===== config.mk =====
export PLATFORM = asap7
export DESIGN_NAME = sop_sweep_ctrl_flat
export DESIGN_NICKNAME = d
export VERILOG_FILES = /design/src/rtl/sop_sweep_if.sv /design/src/rtl/sop_sweep_ctrl.sv /design/src/flat_wrapper.sv
export SDC_FILE = /design/constraint.sdc
export NUM_CORES = 1
export LEC_CHECK = 0
export ABC_AREA = 1
export BUFFER_PORTS_ARGS = -buffer_cell BUFx2_ASAP7_75t_R
export CAP_MARGIN = 0
export CORE_AREA = 2.5 2.5 12.5 10.7
export CORNER = TC
export DETAILED_ROUTE_END_ITERATION = 16
export DIE_AREA = 0 0 15 13.2
export PLACE_DENSITY = 0.8
export SETUP_SLACK_MARGIN = 40.0
export SLEW_MARGIN = 20
export SYNTH_ARGS = -nofsm -noshare
export SYNTH_HDL_FRONTEND = slang
export SYNTH_SLANG_ARGS = --single-unit

===== constraint.sdc =====
# times in ps, capacitances in fF
create_clock -name clk -period 479 [get_ports clk]
set_clock_uncertainty 20 [all_clocks]
set_input_delay 95.8 -clock clk [delete_from_list [all_inputs] [get_ports clk]]
set_output_delay 95.8 -clock clk [all_outputs]
set_load 5 [all_outputs]

===== src/rtl/sop_sweep_if.sv =====
// sop_sweep_if: host/datapath signals of the SOP sweep controller (master = controller, slave = host/datapath side)
interface sop_sweep_if;
  logic        start;
  logic [15:0] expected;
  logic        z1;
  logic        x1, x2, x3, x4;
  logic        busy;
  logic        done;
  logic [15:0] tt;
  logic [4:0]  err_count;
  logic        mismatch;
  modport master (
    input  start, expected, z1,
    output x1, x2, x3, x4, busy, done, tt, err_count, mismatch
  );
  modport slave (
    output start, expected, z1,
    input  x1, x2, x3, x4, busy, done, tt, err_count, mismatch
  );
endinterface


===== src/rtl/sop_sweep_ctrl.sv =====
// sop_sweep_ctrl: drives all 16 vectors into a 4-input SOP datapath, captures z1 into tt and counts mismatches vs expected (ports: clk, rst, bus master)
module sop_sweep_ctrl #(
  parameter int SETTLE = 2
) (
  input  logic       clk,
  input  logic       rst,
  sop_sweep_if.master bus
);
  typedef enum logic [1:0] {IDLE, DRIVE, SAMPLE, DONE} state_t;
  localparam logic [3:0] last_cnt = 4'(SETTLE - 1);
  state_t      state, state_n;
  logic [3:0]  idx, cnt;
  logic [15:0] exp_q;
  logic        z_hi, miss, accept;
  logic [4:0]  err_n;
  assign {bus.x1, bus.x2, bus.x3, bus.x4} = idx;
  always_comb begin
    z_hi   = bus.z1 === 1'b1;
    miss   = bus.z1 !== exp_q[idx];
    err_n  = bus.err_count + 5'(miss && bus.err_count != 5'd16);
    accept = state == IDLE && bus.start;
    state_n = state;
    case (state)
      IDLE:    state_n = bus.start ? DRIVE : IDLE;
      DRIVE:   state_n = cnt == last_cnt ? SAMPLE : DRIVE;
      SAMPLE:  state_n = idx == 4'd15 ? DONE : DRIVE;
      default: state_n = IDLE;
    endcase
  end
  always_ff @(posedge clk or posedge rst)
    if (rst) state <= IDLE;
    else state <= state_n;
  always_ff @(posedge clk or posedge rst) begin
    if (rst) begin
      idx           <= '0;
      cnt           <= '0;
      exp_q         <= '0;
      bus.busy      <= 1'b0;
      bus.done      <= 1'b0;
      bus.tt        <= '0;
      bus.err_count <= '0;
      bus.mismatch  <= 1'b0;
    end else begin
      bus.busy <= state_n == DRIVE || state_n == SAMPLE;
      bus.done <= state_n == DONE;
      if (accept) begin
        idx           <= '0;
        cnt           <= '0;
        exp_q         <= bus.expected;
        bus.tt        <= '0;
        bus.err_count <= '0;
        bus.mismatch  <= 1'b0;
      end
      if (state == DRIVE) cnt <= cnt + 4'd1;
      if (state == SAMPLE) begin
        bus.tt[idx]   <= z_hi;
        bus.err_count <= err_n;
        bus.mismatch  <= err_n != 5'd0;
        if (idx != 4'd15) begin
          idx <= idx + 4'd1;
          cnt <= '0;
        end
      end
    end
  end
endmodule


===== src/flat_wrapper.sv =====
// flat-port wrapper written by rule: the top's interface ports become plain ports
module sop_sweep_ctrl_flat 
#(
  parameter int SETTLE = 2
)
  (clk, rst, bus_start, bus_expected, bus_z1, bus_x1, bus_x2, bus_x3, bus_x4, bus_busy, bus_done, bus_tt, bus_err_count, bus_mismatch);
  sop_sweep_if bus_i ();
  input  logic clk;
  input  logic rst;
  input wire logic [$bits(bus_i.start)-1:0] bus_start;
  input wire logic [$bits(bus_i.expected)-1:0] bus_expected;
  input wire logic [$bits(bus_i.z1)-1:0] bus_z1;
  output wire logic [$bits(bus_i.x1)-1:0] bus_x1;
  output wire logic [$bits(bus_i.x2)-1:0] bus_x2;
  output wire logic [$bits(bus_i.x3)-1:0] bus_x3;
  output wire logic [$bits(bus_i.x4)-1:0] bus_x4;
  output wire logic [$bits(bus_i.busy)-1:0] bus_busy;
  output wire logic [$bits(bus_i.done)-1:0] bus_done;
  output wire logic [$bits(bus_i.tt)-1:0] bus_tt;
  output wire logic [$bits(bus_i.err_count)-1:0] bus_err_count;
  output wire logic [$bits(bus_i.mismatch)-1:0] bus_mismatch;
  assign bus_i.start = bus_start;
  assign bus_i.expected = bus_expected;
  assign bus_i.z1 = bus_z1;
  assign bus_x1 = bus_i.x1;
  assign bus_x2 = bus_i.x2;
  assign bus_x3 = bus_i.x3;
  assign bus_x4 = bus_i.x4;
  assign bus_busy = bus_i.busy;
  assign bus_done = bus_i.done;
  assign bus_tt = bus_i.tt;
  assign bus_err_count = bus_i.err_count;
  assign bus_mismatch = bus_i.mismatch;
  sop_sweep_ctrl #(.SETTLE(SETTLE)) u_core (.clk(clk), .rst(rst), .bus(bus_i));
endmodule

* Word-level counts from Yosys, hierarchy flattened
Index checks and enable logic that the tools add are counted.
Storage, ports and cells: register bits after elaboration 50, latch bits 0, bits in writable memories 0, ROM bits 0, bits of input ports 20, output and inout bits 28, memories kept 0
Operators by class: $add $sub $neg 3, multipliers 0, divide/modulo/power cells 0, $lt $le $gt $ge 2, equality and inequality tests 11, shift operators 0, muxes and demuxes 22, bitwise logic cells 0, reduce and logical (&&, ||, !) cells 7
Operator list (number):
- $mux 16 | 2
- $mux 4 | 7
- $bwmux 16 | 1
- $mux 5 | 2
- $add 4x1->4 const B | 2
- $eq 2x2->1 const B | 3
- $pmux 2 s3 | 1
- $add 5x1->5 | 1
- $lt 4x5->1 const B | 1
- $mux 1 | 5
- $ne 5x5->1 const B | 1
- $reduce_bool 5->1 | 1
- $bmux 1 s4 | 1
- $demux 1 s4 | 1
- $eq 2x1->1 const B | 2
- $eq 4x1->1 const B | 1
- $eq 4x4->1 const B | 1
- $ge 4x1->1 const B | 1
- $mux 2 | 2
- $ne 4x4->1 const B | 1
- $logic_and 1x1->1 | 3
- $logic_not 2->1 | 1
- $reduce_bool 2->1 | 1
- $eqx 1x1->1 const B | 1
- 2 further kinds | 2

* Longest topological paths before layout
Gate-level depths: netlist of run 1.
depth in word-level cells 7, depth in mapped cells 14, depth with buffers taken out 13

* Least setup slack after synthesis of run 1
OpenSTA, ideal clock, no wires.
path type flip-flop to flip-flop, from register u_core.idx[3], to register, netlist name u_core.bus.mismatch, library setup time 21.7 ps, arrival time 322.5 ps, setup slack 114.8 ps, stages on the path, launching flop included 14, clock period less this slack 364.2 ps, path through DFFASRHQNx1 -> INVx3 -> NAND2x1 -> INVx1 -> OAI21x1 -> NAND2x1 -> OAI21x1 -> NAND3x2 -> NOR2x2 -> NAND2x2 -> NOR2x2 -> NAND2x2 -> AOI21x1 -> NAND2x2
On the way: cells in the longest elaborated chain, start to end 7
Ends and longest elaborated chain:
- start, declared | line sop_sweep_ctrl.sv:12 | logic [3:0] idx, cnt;
- start signal, assigned | line sop_sweep_ctrl.sv:60 | idx <= idx + 4'd1;
- $bmux 1 s4 | line sop_sweep_ctrl.sv:19 | miss = bus.z1 !== exp_q[idx];
- $mux 1 (not written as such) | line sop_sweep_ctrl.sv:19
- $nex 1x1->1 | line sop_sweep_ctrl.sv:19
- $logic_and 1x1->1 | line sop_sweep_ctrl.sv:20 | err_n = bus.err_count + 5'(miss && bus.err_count != 5'd16);
- $add 5x1->5 | line sop_sweep_ctrl.sv:20
- $reduce_bool 5->1 | line sop_sweep_ctrl.sv:58 | bus.mismatch <= err_n != 5'd0;
- $mux 1 | line sop_sweep_ctrl.sv:55 | if (state == SAMPLE) begin
No other way between the ends. The select of a mux whose other input is x is not followed. A chain may end at the register's enable or synchronous reset.

* Final worst setup path of run 1
from register u_core.idx[0], to register, netlist name u_core.bus.mismatch
On the way: cells in the longest elaborated chain, start to end 7
Ends and longest elaborated chain (line):
- $bmux 1 s4 | sop_sweep_ctrl.sv:19
- $mux 1 (not written as such) | sop_sweep_ctrl.sv:19
- $nex 1x1->1 | sop_sweep_ctrl.sv:19
- $logic_and 1x1->1 | sop_sweep_ctrl.sv:20
- $add 5x1->5 | sop_sweep_ctrl.sv:20
- $reduce_bool 5->1 | sop_sweep_ctrl.sv:58
- $mux 1 | sop_sweep_ctrl.sv:55
No other way between the ends. The select of a mux whose other input is x is not followed.

==> results.py, run 1 <==
metrics = {
    "outcome": {
        "status": "complete, no violations",
    },
    "clock_tree": {
        "cts_tree": "done",
        "clock-sinks": 50,
        "ctsHoldBuffers": 0,
        "postCtsSetupBuffers": 0,
        "cts-resized-gates": 0,
        "numCtsBuffers": 5,
        "h-tree-depth": 2,
        "path_clk_slew_ps": 43,
        "insertion_delay_ps": 58,
        "clk_path_buf_depth": 2,
        "cts-root-buf": "BUFx2",
    },
    "synthesis": {
        "syn_area_per_cell_um2": 0.129,
        "synth.top_cells.by_area": "DFFASRHQNx1 42%, AO21x1 8.4%, AND3x1 7.1%",
        "yosysTopAreaCellShare_pct": 42.4,
        "syn_area_um2": 44.7,
        "synthCells": 346,
        "ys_warn_count": 1,
        "seq_area_frac_synth_pct": 42.4,
        "synth.distinct_cells": 29,
        "ys_seq_elements": 50,
        "yosysTopAreaCell": "DFFASRHQNx1",
    },
    "timing": {
        "setup_viol_count_final": 0,
        "slew_headroom_pct": 32.7,
        "rsz0062_at_grt": "no",
        "slew_viol_final": 0,
        "max_freq_mhz": 2460,
        "finalCriticalPeriod_ps": 407,
        "final_hold_viol_count": 0,
        "fin_setup_tns_ps": 0,
        "period_share_pct": 85.0,
        "tightestPinTransition_ps": 215,
    },
    "power": {
        "peakVddDrop_v": 0.00275,
        "cellLeakagePower_nw": 37.0,
        "powerDensity_nw_per_um2": 8830,
        "totalPowerFinal_uw": 452,
    },
    "worst_setup_path": {
        "required_ps": 503,
        "cp_slowest_cell": "DFFASRHQNx1",
        "end_kind": "register",
        "criticalPathCategory": "register to register",
        "cp_slowest_stage_delay_ps": 93,
        "crit_path_frequent_cell": "OAI21x1",
        "crit_fanout": 16,
        "crit_buf_inv": 2,
        "path_cells": "BUFx6f -> NOR2x2 -> INVx2 -> AOI21x1 -> OAI21x1 -> NAND2x1 -> OAI21x1 -> NAND3x2 -> NOR2x2 -> NAND2x2 -> XOR2x1 -> OAI21x1 -> NAND2x2",
        "start_kind": "register",
        "arrival_ps": 431,
        "cp_top_family": "simple AND/OR/NAND/NOR gates",
    },
    "layout": {
        "layout_commonest_cell": "INVx1",
        "nets": 455,
        "area_growth_pct": 14.7,
        "drive_gt1_share_pct": 22.5,
        "diodes": 0,
        "final_cell_mix": "70 x INVx1, 53 x BUFx2, 50 x DFFASRHQNx1, 50 x TIEHIx1, 43 x AO21x1",
        "fillCellCount": 423,
    },
    "route": {
        "drc": 0,
        "avgRoutedWirePerCell_um": 1.65,
        "m3WireLength_um": 374,
        "viasPerCell": 6.06,
        "ant_nets": 0,
        "drt_iter0_drc": 66,
        "vias": 2995,
        "routed_wl_um": 815,
        "first_pass_iters": 4,
        "wl_m2_um": 331,
        "routed-wl-m4_um": 83,
    },
    "floorplanning": {
        "design.core.area_um2": 77.8,
        "initial_core_util_pct": 57.4,
        "num_io_pins": 48,
        "die_area_um2": 198,
        "rows": 29,
        "die_y_um": 13.2,
        "die_w_um": 15,
    },
    "global_route": {
        "overflow": 0,
        "grt_pass1_vias": 2815,
        "grt_pass1_wl_um": 1350,
        "grt_max_degree": 51,
        "grt_util_all_layers_pct": 5.03,
    },
    "placed_design": {
        "hpwl_um": 636,
        "port_buffers": 47,
        "place_congestion": 0.548,
    },
    "min_path": {
        "hold_class": "input pin to register",
    },
    "run": {
        "cap_viol_max_count": 0,
    },
}
-- layout make-up --
class / instances / area [um2] / share of cell area, %
Tap cell: 58 / 1.69 / 3.30
Timing Repair Buffer: 50 / 3.81 / 7.43
Tie cell: 50 / 2.19 / 4.27
Clock buffer: 8 / 0.816 / 1.59
Sequential cell: 50 / 19.0 / 37.0
Multi-Input combinational cell: 198 / 20.0 / 39.1
Inverter: 80 / 3.73 / 7.29
-- per-layer routing --
layer / vias up / track usage, % / share of wire [%]
M1: 1203 / - / -
M2: 1615 / 11.7 / 41
M3: 148 / 9.38 / 46
M4: 29 / 2.24 / 10
M5: 0 / 1.24 / 3.1
M6: 0 / 0 / 0
M7: - / 0 / 0
-- cells by family (layout without fill, tap and decap cells) --
logic type / after synthesis / count (layout) / synth area share, %
compound gates: 81 / 81 / 18.3
flops: 50 / 50 / 42.4
buf+inv: 97 / 138 / 12.6
simple gates: 114 / 114 / 25.4
other cells: 1 / 50 / 0.0979
xor+xnor: 3 / 3 / 1.11
-- registers in the layout, summed over array words and instances (netlist names) --
| name | flops |
|---|---|
| u_core.state | 2 |
| u_core.bus.err_count | 5 |
| u_core.bus.tt | 16 |
| u_core.bus.done | 1 |
| u_core.cnt | 4 |
| u_core.exp_q | 16 |
| u_core.idx | 4 |
| u_core.bus.mismatch | 1 |
| u_core.bus.busy | 1 |
-- cell usage after synthesis --
master,instances
AND2x2,9
AND3x1,36
AO21x1,43
AO21x2,2
AO32x1,4
AOI21x1,15
BUFx12f,3
BUFx2,10
BUFx3,3
BUFx6f,1
DFFASRHQNx1,50
INVx1,71
INVx2,5
INVx3,3
INVx5,1
NAND2x1,14
NAND2x2,3
NAND3x1,2
NAND3x2,2
NOR2x1,33
NOR2x2,10
OA211x2,2
OAI21x1,14
OAI22x1,1
OR3x1,2
OR4x1,3
TIEHIx1,1
XOR2x1,1
XOR2x2,2
-- where the power goes --
part / switching (mW) / leakage [nW] / internal [mW]
clock: 0.0387 / 0.955 / 0.0284
sequential: 0.0348 / 7.74 / 0.140
combinational: 0.125 / 28.3 / 0.0853
-- final timing paths --
path,from,to,slack (ps),cells after the start
max,u_core.idx[0],u_core.bus.mismatch,72,13
min,bus_expected[14],u_core.exp_q[14],30,2
max reg2reg,u_core.idx[0],u_core.bus.mismatch,72,13
min reg2reg,u_core.bus.err_count[2],u_core.bus.err_count[2],47,1
max in group asynchronous,rst,u_core.exp_q[10],330,2
min in group asynchronous,rst,u_core.bus.tt[1],62,2
-- stage by stage --
step                      instances  cell area [um2]  hold WS (ps)  setup WS [ps]  util, %
final                           494             51.2          30.4           71.7     65.8
after global routing            494             51.2          25.4           55.6     65.8
after CTS                       494             51.2          29.1           71.4     65.8
after detailed placement        486             50.4          49.2           71.0     64.8
after global placement          486             50.4          48.9           81.2     64.8
after floorplan                 395             46.8          45.8            115        -
No activity file was read; power rests on OpenSTA's default activity.
==> run 2: changes to the inputs <==
--- a/config.mk
+++ b/config.mk
@@ -8,11 +8,11 @@
 export ABC_AREA = 1
 export BUFFER_PORTS_ARGS = -buffer_cell BUFx2_ASAP7_75t_R
 export CAP_MARGIN = 0
-export CORE_AREA = 2.5 2.5 12.5 10.7
+export CORE_AREA = 2.5 2.5 12.7 10.9
 export CORNER = TC
 export DETAILED_ROUTE_END_ITERATION = 16
-export DIE_AREA = 0 0 15 13.2
-export PLACE_DENSITY = 0.8
+export DIE_AREA = 0 0 15.2 13.4
+export PLACE_DENSITY = 0.77
 export SETUP_SLACK_MARGIN = 40.0
 export SLEW_MARGIN = 20
 export SYNTH_ARGS = -nofsm -noshare
==> run 2 against run 1 <==
  * First-iteration DRC count grew 44%
  * Via count grew 2.1%
  * Non-clock buffer count grew 1
  * Critical path type unchanged
  * Die area grew 2.9%
  * Register-to-register slack lost 2 ps
  * Final cell count grew 0.61%
  * Critical path depth shrank 2
  * Largest cell class unchanged
==> results.py, run 2 (synthesis gave the netlist of run 1 again) <==
metrics = {
    "global_route": {
        "overflow": 0,
        "grt_util_all_layers_pct": 5.11,
        "grt_pass1_vias": 2811,
        "grt_max_degree": 51,
        "grt_pass1_wl_um": 1380,
    },
    "floorplanning": {
        "die_y_um": 13.4,
        "design.core.area_um2": 82.2,
        "rows": 30,
        "num_io_pins": 48,
        "initial_core_util_pct": 54.3,
        "die_w_um": 15.2,
        "die_area_um2": 204,
    },
    "layout": {
        "largestRegisters": "u_core.bus.tt: 16 flops, u_core.exp_q: 16 flops, u_core.bus.err_count: 5 flops",
        "layout_commonest_cell": "INVx1",
        "nets": 456,
        "layoutNonFillerInstCount": 497,
        "final_cell_mix": "70 x INVx1, 52 x BUFx2, 50 x DFFASRHQNx1, 50 x TIEHIx1, 43 x AO21x1",
        "area_growth_pct": 14.9,
        "diodes": 0,
        "drive_gt1_share_pct": 22.7,
        "stdcell_area_um2": 51.3,
    },
    "worst_setup_path": {
        "criticalPathCategory": "register to register",
        "end_kind": "register",
        "start_kind": "register",
        "regToRegStartpoint": "u_core.idx[1]",
        "rr_worst_depth": 11,
        "arrival_ps": 429,
        "cp_slowest_cell": "DFFASRHQNx1",
        "crit_buf_inv": 1,
        "rrSetupSlack_ps": 70,
        "cp_top_family": "simple AND/OR/NAND/NOR gates",
        "cp_slowest_stage_delay_ps": 113,
        "crit_path_frequent_cell": "OAI21x1",
        "rr_endpoint": "u_core.bus.mismatch",
        "required_ps": 499,
        "path_cells": "INVx5 -> AOI21x1 -> OAI21x1 -> NAND2x1 -> OAI21x1 -> NAND3x2 -> NOR2x2 -> NAND2x2 -> XOR2x1 -> OAI21x1 -> NAND2x2",
        "cp-startpoint": "u_core.idx[1]",
        "crit_fanout": 16,
    },
    "clock_tree": {
        "cts-resized-gates": 0,
        "insertion_delay_ps": 59,
        "numCtsBuffers": 5,
        "postCtsSetupBuffers": 0,
        "h-tree-depth": 2,
        "clock-sinks": 50,
        "clk_path_buf_depth": 2,
        "cts_tree": "done",
        "path_clk_slew_ps": 48,
        "ctsHoldBuffers": 0,
        "cts-root-buf": "BUFx2",
    },
    "route": {
        "wl_m2_um": 303,
        "m3WireLength_um": 403,
        "vias": 3059,
        "drc": 0,
        "ant_nets": 0,
        "routed-wl-m4_um": 114,
        "drt_iter0_drc": 95,
        "routed_wl_um": 843,
        "viasPerCell": 6.15,
        "first_pass_iters": 4,
        "avgRoutedWirePerCell_um": 1.70,
    },
    "power": {
        "pwr-share-comb_pct": 46.8,
        "seqPwrFrac_pct": 38.3,
        "peakVddDrop_v": 0.00304,
        "clockPowerShare_pct": 14.9,
        "powerDensity_nw_per_um2": 8960,
        "p_int_uw": 256,
        "cellLeakagePower_nw": 37.1,
        "totalPowerFinal_uw": 460,
        "p_switching_uw": 204,
        "p_sw_share_pct": 44.4,
    },
    "min_path": {
        "hold_depth": 2,
        "hold_end": "u_core.exp_q[14]",
        "hp-start": "bus_expected[14]",
        "hold_class": "input pin to register",
    },
    "placed_design": {
        "dpl_cell_area_um2": 50.5,
        "place_congestion": 0.572,
        "hpwl_um": 673,
        "port_buffers": 47,
        "dp.cells": 489,
    },
    "timing": {
        "period_share_pct": 85.4,
        "setup_viol_count_final": 0,
        "finalCriticalPeriod_ps": 409,
        "slew_viol_final": 0,
        "rsz0062_at_grt": "no",
        "slew_headroom_pct": 27.5,
        "final_hold_viol_count": 0,
        "tightestPinTransition_ps": 232,
        "fin_setup_tns_ps": 0,
        "max_freq_mhz": 2440,
    },
    "outcome": {
        "status": "complete, no violations",
    },
    "run": {
        "cap_viol_max_count": 0,
    },
}
==> run 2: worst register-to-register path, stage by stage, from the launching register on <==
cell	delay, ps
DFFASRHQNx1	113
INVx5	39
AOI21x1	29
OAI21x1	14
NAND2x1	20
OAI21x1	20
NAND3x2	33
NOR2x2	22
NAND2x2	22
XOR2x1	28
OAI21x1	16
NAND2x2	18
==> run 2: area by class of cell <==
class | count | area, um2
Tie cell | 50 | 2.19
Clock buffer | 7 | 0.773
Tap cell | 60 | 1.75
Clock inverter | 1 | 0.0729
Timing Repair Buffer | 51 | 3.83
Fill cell | 461 | 30.9
Sequential cell | 50 | 19.0
Inverter | 80 | 3.73
Multi-Input combinational cell | 198 | 20.0
==> run 2: worst max path at each step <==
stage / end / cells past startpoint
floorplan: u_core.bus.mismatch / 13
global placement: u_core.bus.mismatch / 11
detailed placement: u_core.bus.mismatch / 11
finish: u_core.bus.mismatch / 11
global route: u_core.bus.mismatch / 13
CTS: u_core.bus.mismatch / 11
==> run 2: through the flow <==
stage               hold slack, ps  worst slack (ps)  util [%]
floorplan                     45.8               115         -
global placement              48.5              83.8      61.4
detailed placement            50.3              76.0      61.4
CTS                           28.7              69.0      62.4
global route                  25.9              56.4      62.4
finish                        29.8              69.8      62.4
==> run 2: layer usage <==
| metal | up-vias | share of wire [%] | track usage (%) |
|---|---|---|---|
| M1 | 1205 | - | - |
| M2 | 1648 | 36 | 11.1 |
| M3 | 174 | 48 | 10.0 |
| M4 | 32 | 14 | 2.80 |
| M5 | 0 | 2.7 | 0.964 |
| M6 | 0 | 0 | 0 |
| M7 | - | 0 | 0 |
==> run 2: power groups by stage <==
stage                     Sequential [mW]  Combinational (mW)  Clock, mW
after global routing                0.179               0.228     0.0728
after CTS                           0.176               0.216     0.0698
final                               0.176               0.215     0.0686
after global placement              0.180               0.212          0
after floorplan                     0.173               0.200          0
after detailed placement            0.180               0.216          0
==> run 3: changes to the inputs <==
--- a/config.mk
+++ b/config.mk
@@ -13,6 +13,7 @@
 export DETAILED_ROUTE_END_ITERATION = 16
 export DIE_AREA = 0 0 15.2 13.4
 export PLACE_DENSITY = 0.77
+export REMOVE_ABC_BUFFERS = 1
 export SETUP_SLACK_MARGIN = 40.0
 export SLEW_MARGIN = 20
 export SYNTH_ARGS = -nofsm -noshare
==> run 3 against run 2 <==
  * Register-to-register slack better by 4 ps
  * Sequential cell count is the same
  * Largest cell class unchanged
  * Clock power is 3.9% lower
  * First-iteration DRC count decreased by 23%
  * Critical path depth up 2
  * Via count shrank 2.0%
  * Hold slack better by 1.9 ps
  * Worst setup slack better by 4.2 ps
  * Final cell count unchanged
==> results.py, run 3 (synthesis gave the netlist of run 1 again) <==
metrics = {
    "outcome": {
        "status": "complete, no violations",
    },
    "clock_tree": {
        "clk_path_buf_depth": 2,
        "postCtsSetupBuffers": 0,
        "path_clk_slew_ps": 41,
        "h-tree-depth": 2,
        "cts-resized-gates": 0,
        "cts_tree": "done",
        "cts-root-buf": "BUFx2",
        "ctsHoldBuffers": 0,
        "insertion_delay_ps": 57,
        "numCtsBuffers": 5,
        "clock-sinks": 50,
    },
    "layout": {
        "diodes": 0,
        "utilization_pct": 62.3,
        "layout_commonest_cell": "INVx1",
        "final_cell_mix": "70 x INVx1, 53 x BUFx2, 50 x DFFASRHQNx1, 50 x TIEHIx1, 43 x AO21x1",
        "drive_gt1_share_pct": 22.7,
        "largestRegisters": "u_core.bus.tt: 16 flops, u_core.exp_q: 16 flops, u_core.bus.err_count: 5 flops",
        "layoutNonFillerInstCount": 497,
        "area_growth_pct": 14.7,
        "stdcell_area_um2": 51.2,
        "fillCellCount": 507,
        "nets": 456,
    },
    "min_path": {
        "hp-start": "bus_expected[10]",
        "hold_class": "input pin to register",
    },
    "worst_setup_path": {
        "start_kind": "register",
        "required_ps": 499,
        "regToRegStartpoint": "u_core.idx[0]",
        "end_kind": "register",
        "arrival_ps": 425,
        "criticalPathCategory": "register to register",
        "cp-startpoint": "u_core.idx[0]",
        "crit_fanout": 14,
    },
    "route": {
        "first_pass_iters": 2,
        "vias": 2999,
        "ant_nets": 0,
        "avgRoutedWirePerCell_um": 1.68,
        "wl_m2_um": 332,
        "routed_wl_um": 836,
        "viasPerCell": 6.03,
        "drt_iter0_drc": 73,
        "drc": 0,
        "m3WireLength_um": 404,
        "routed-wl-m4_um": 84,
    },
    "placed_design": {
        "hpwl_um": 657,
        "port_buffers": 47,
        "dpl_cell_area_um2": 50.4,
        "dp.cells": 489,
        "place_congestion": 0.545,
    },
    "floorplanning": {
        "die_area_um2": 204,
        "initial_core_util_pct": 54.3,
        "die_y_um": 13.4,
        "num_io_pins": 48,
        "design.core.area_um2": 82.2,
        "die_w_um": 15.2,
        "rows": 30,
    },
    "global_route": {
        "grt_max_degree": 51,
        "grt_pass1_wl_um": 1360,
        "overflow": 0,
        "grt_pass1_vias": 2782,
        "grt_util_all_layers_pct": 5.03,
    },
    "power": {
        "peakVddDrop_v": 0.00247,
        "cellLeakagePower_nw": 36.8,
        "powerDensity_nw_per_um2": 8920,
    },
    "timing": {
        "max_freq_mhz": 2470,
        "rsz0062_at_grt": "no",
        "finalCriticalPeriod_ps": 405,
        "slew_viol_final": 0,
        "tightestPinTransition_ps": 216,
        "final_hold_viol_count": 0,
        "setup_viol_count_final": 0,
        "period_share_pct": 84.6,
        "slew_headroom_pct": 32.6,
    },
    "run": {
        "cap_viol_max_count": 0,
    },
}
-- run 3: changes by cell type in the layout (fill, tap and decap cells not counted) --
cell,previous run,this run
BUFx6f,1,0
BUFx3,3,4
INVx3,4,3
BUFx8,0,1
BUFx10,2,1
BUFx2,52,53
-- run 3: final timing paths --
check | endpoint | slack [ps] | depth (start not counted)
max | u_core.bus.mismatch | 74 | 13
min | u_core.exp_q[10] | 32 | 2
max reg2reg | u_core.bus.mismatch | 74 | 13
min reg2reg | u_core.bus.err_count[2] | 47 | 1
max in group asynchronous | u_core.exp_q[0] | 328 | 2
min in group asynchronous | u_core.bus.tt[15] | 60 | 2
-- run 3: cell type report --
| class | instances | area [um2] | share of cell area [%] |
|---|---|---|---|
| Multi-Input combinational cell | 198 | 20.0 | 39.1 |
| Sequential cell | 50 | 19.0 | 37.0 |
| Timing Repair Buffer | 51 | 3.78 | 7.37 |
| Inverter | 80 | 3.73 | 7.29 |
| Tie cell | 50 | 2.19 | 4.27 |
| Tap cell | 60 | 1.75 | 3.41 |
| Clock buffer | 8 | 0.816 | 1.59 |
-- run 3: power by group --
group	total [mW]	leakage, nW	switching (mW)	internal (mW)
combinational	0.216	28.1	0.130	0.0860
sequential	0.175	7.74	0.0349	0.140
clock	0.0659	0.955	0.0375	0.0284
total	0.457	36.8	0.203	0.255
-- run 3: stage by stage --
stage          setup TNS [ps]  setup slack, ps  power (mW)  hold slack (ps)
6_report                    0             74.0       0.457             31.7
5_1_grt                     0             53.5       0.476             28.4
4_1_cts                     0             75.9       0.460             30.9
3_5_place_dp                0             79.7       0.396             49.2
3_3_place_gp                0             89.1       0.392             49.0
2_1_floorplan           -8.85            -8.85       0.362             45.8
-- run 3: worst max-delay path, stage by stage (launching register included) --
cell and delay, ps:
DFFASRHQNx1 68, BUFx3 44, INVx3 37, NOR2x1 18
OAI21x1 17, AOI21x1 14, NOR2x1 19, NAND3x2 18
NAND3x2 21, NOR2x2 22, NAND2x2 21, XOR2x1 29
OAI21x1 16, NAND2x2 17
-- run 3: routing by layer --
metal,track usage (%),share of wire [%],vias to the layer above
M1,-,-,1205
M2,11.0,40,1636
M3,10.2,48,135
M4,2.41,10,23
M5,0.787,1.8,0
M6,0,0,0
M7,0,0,-
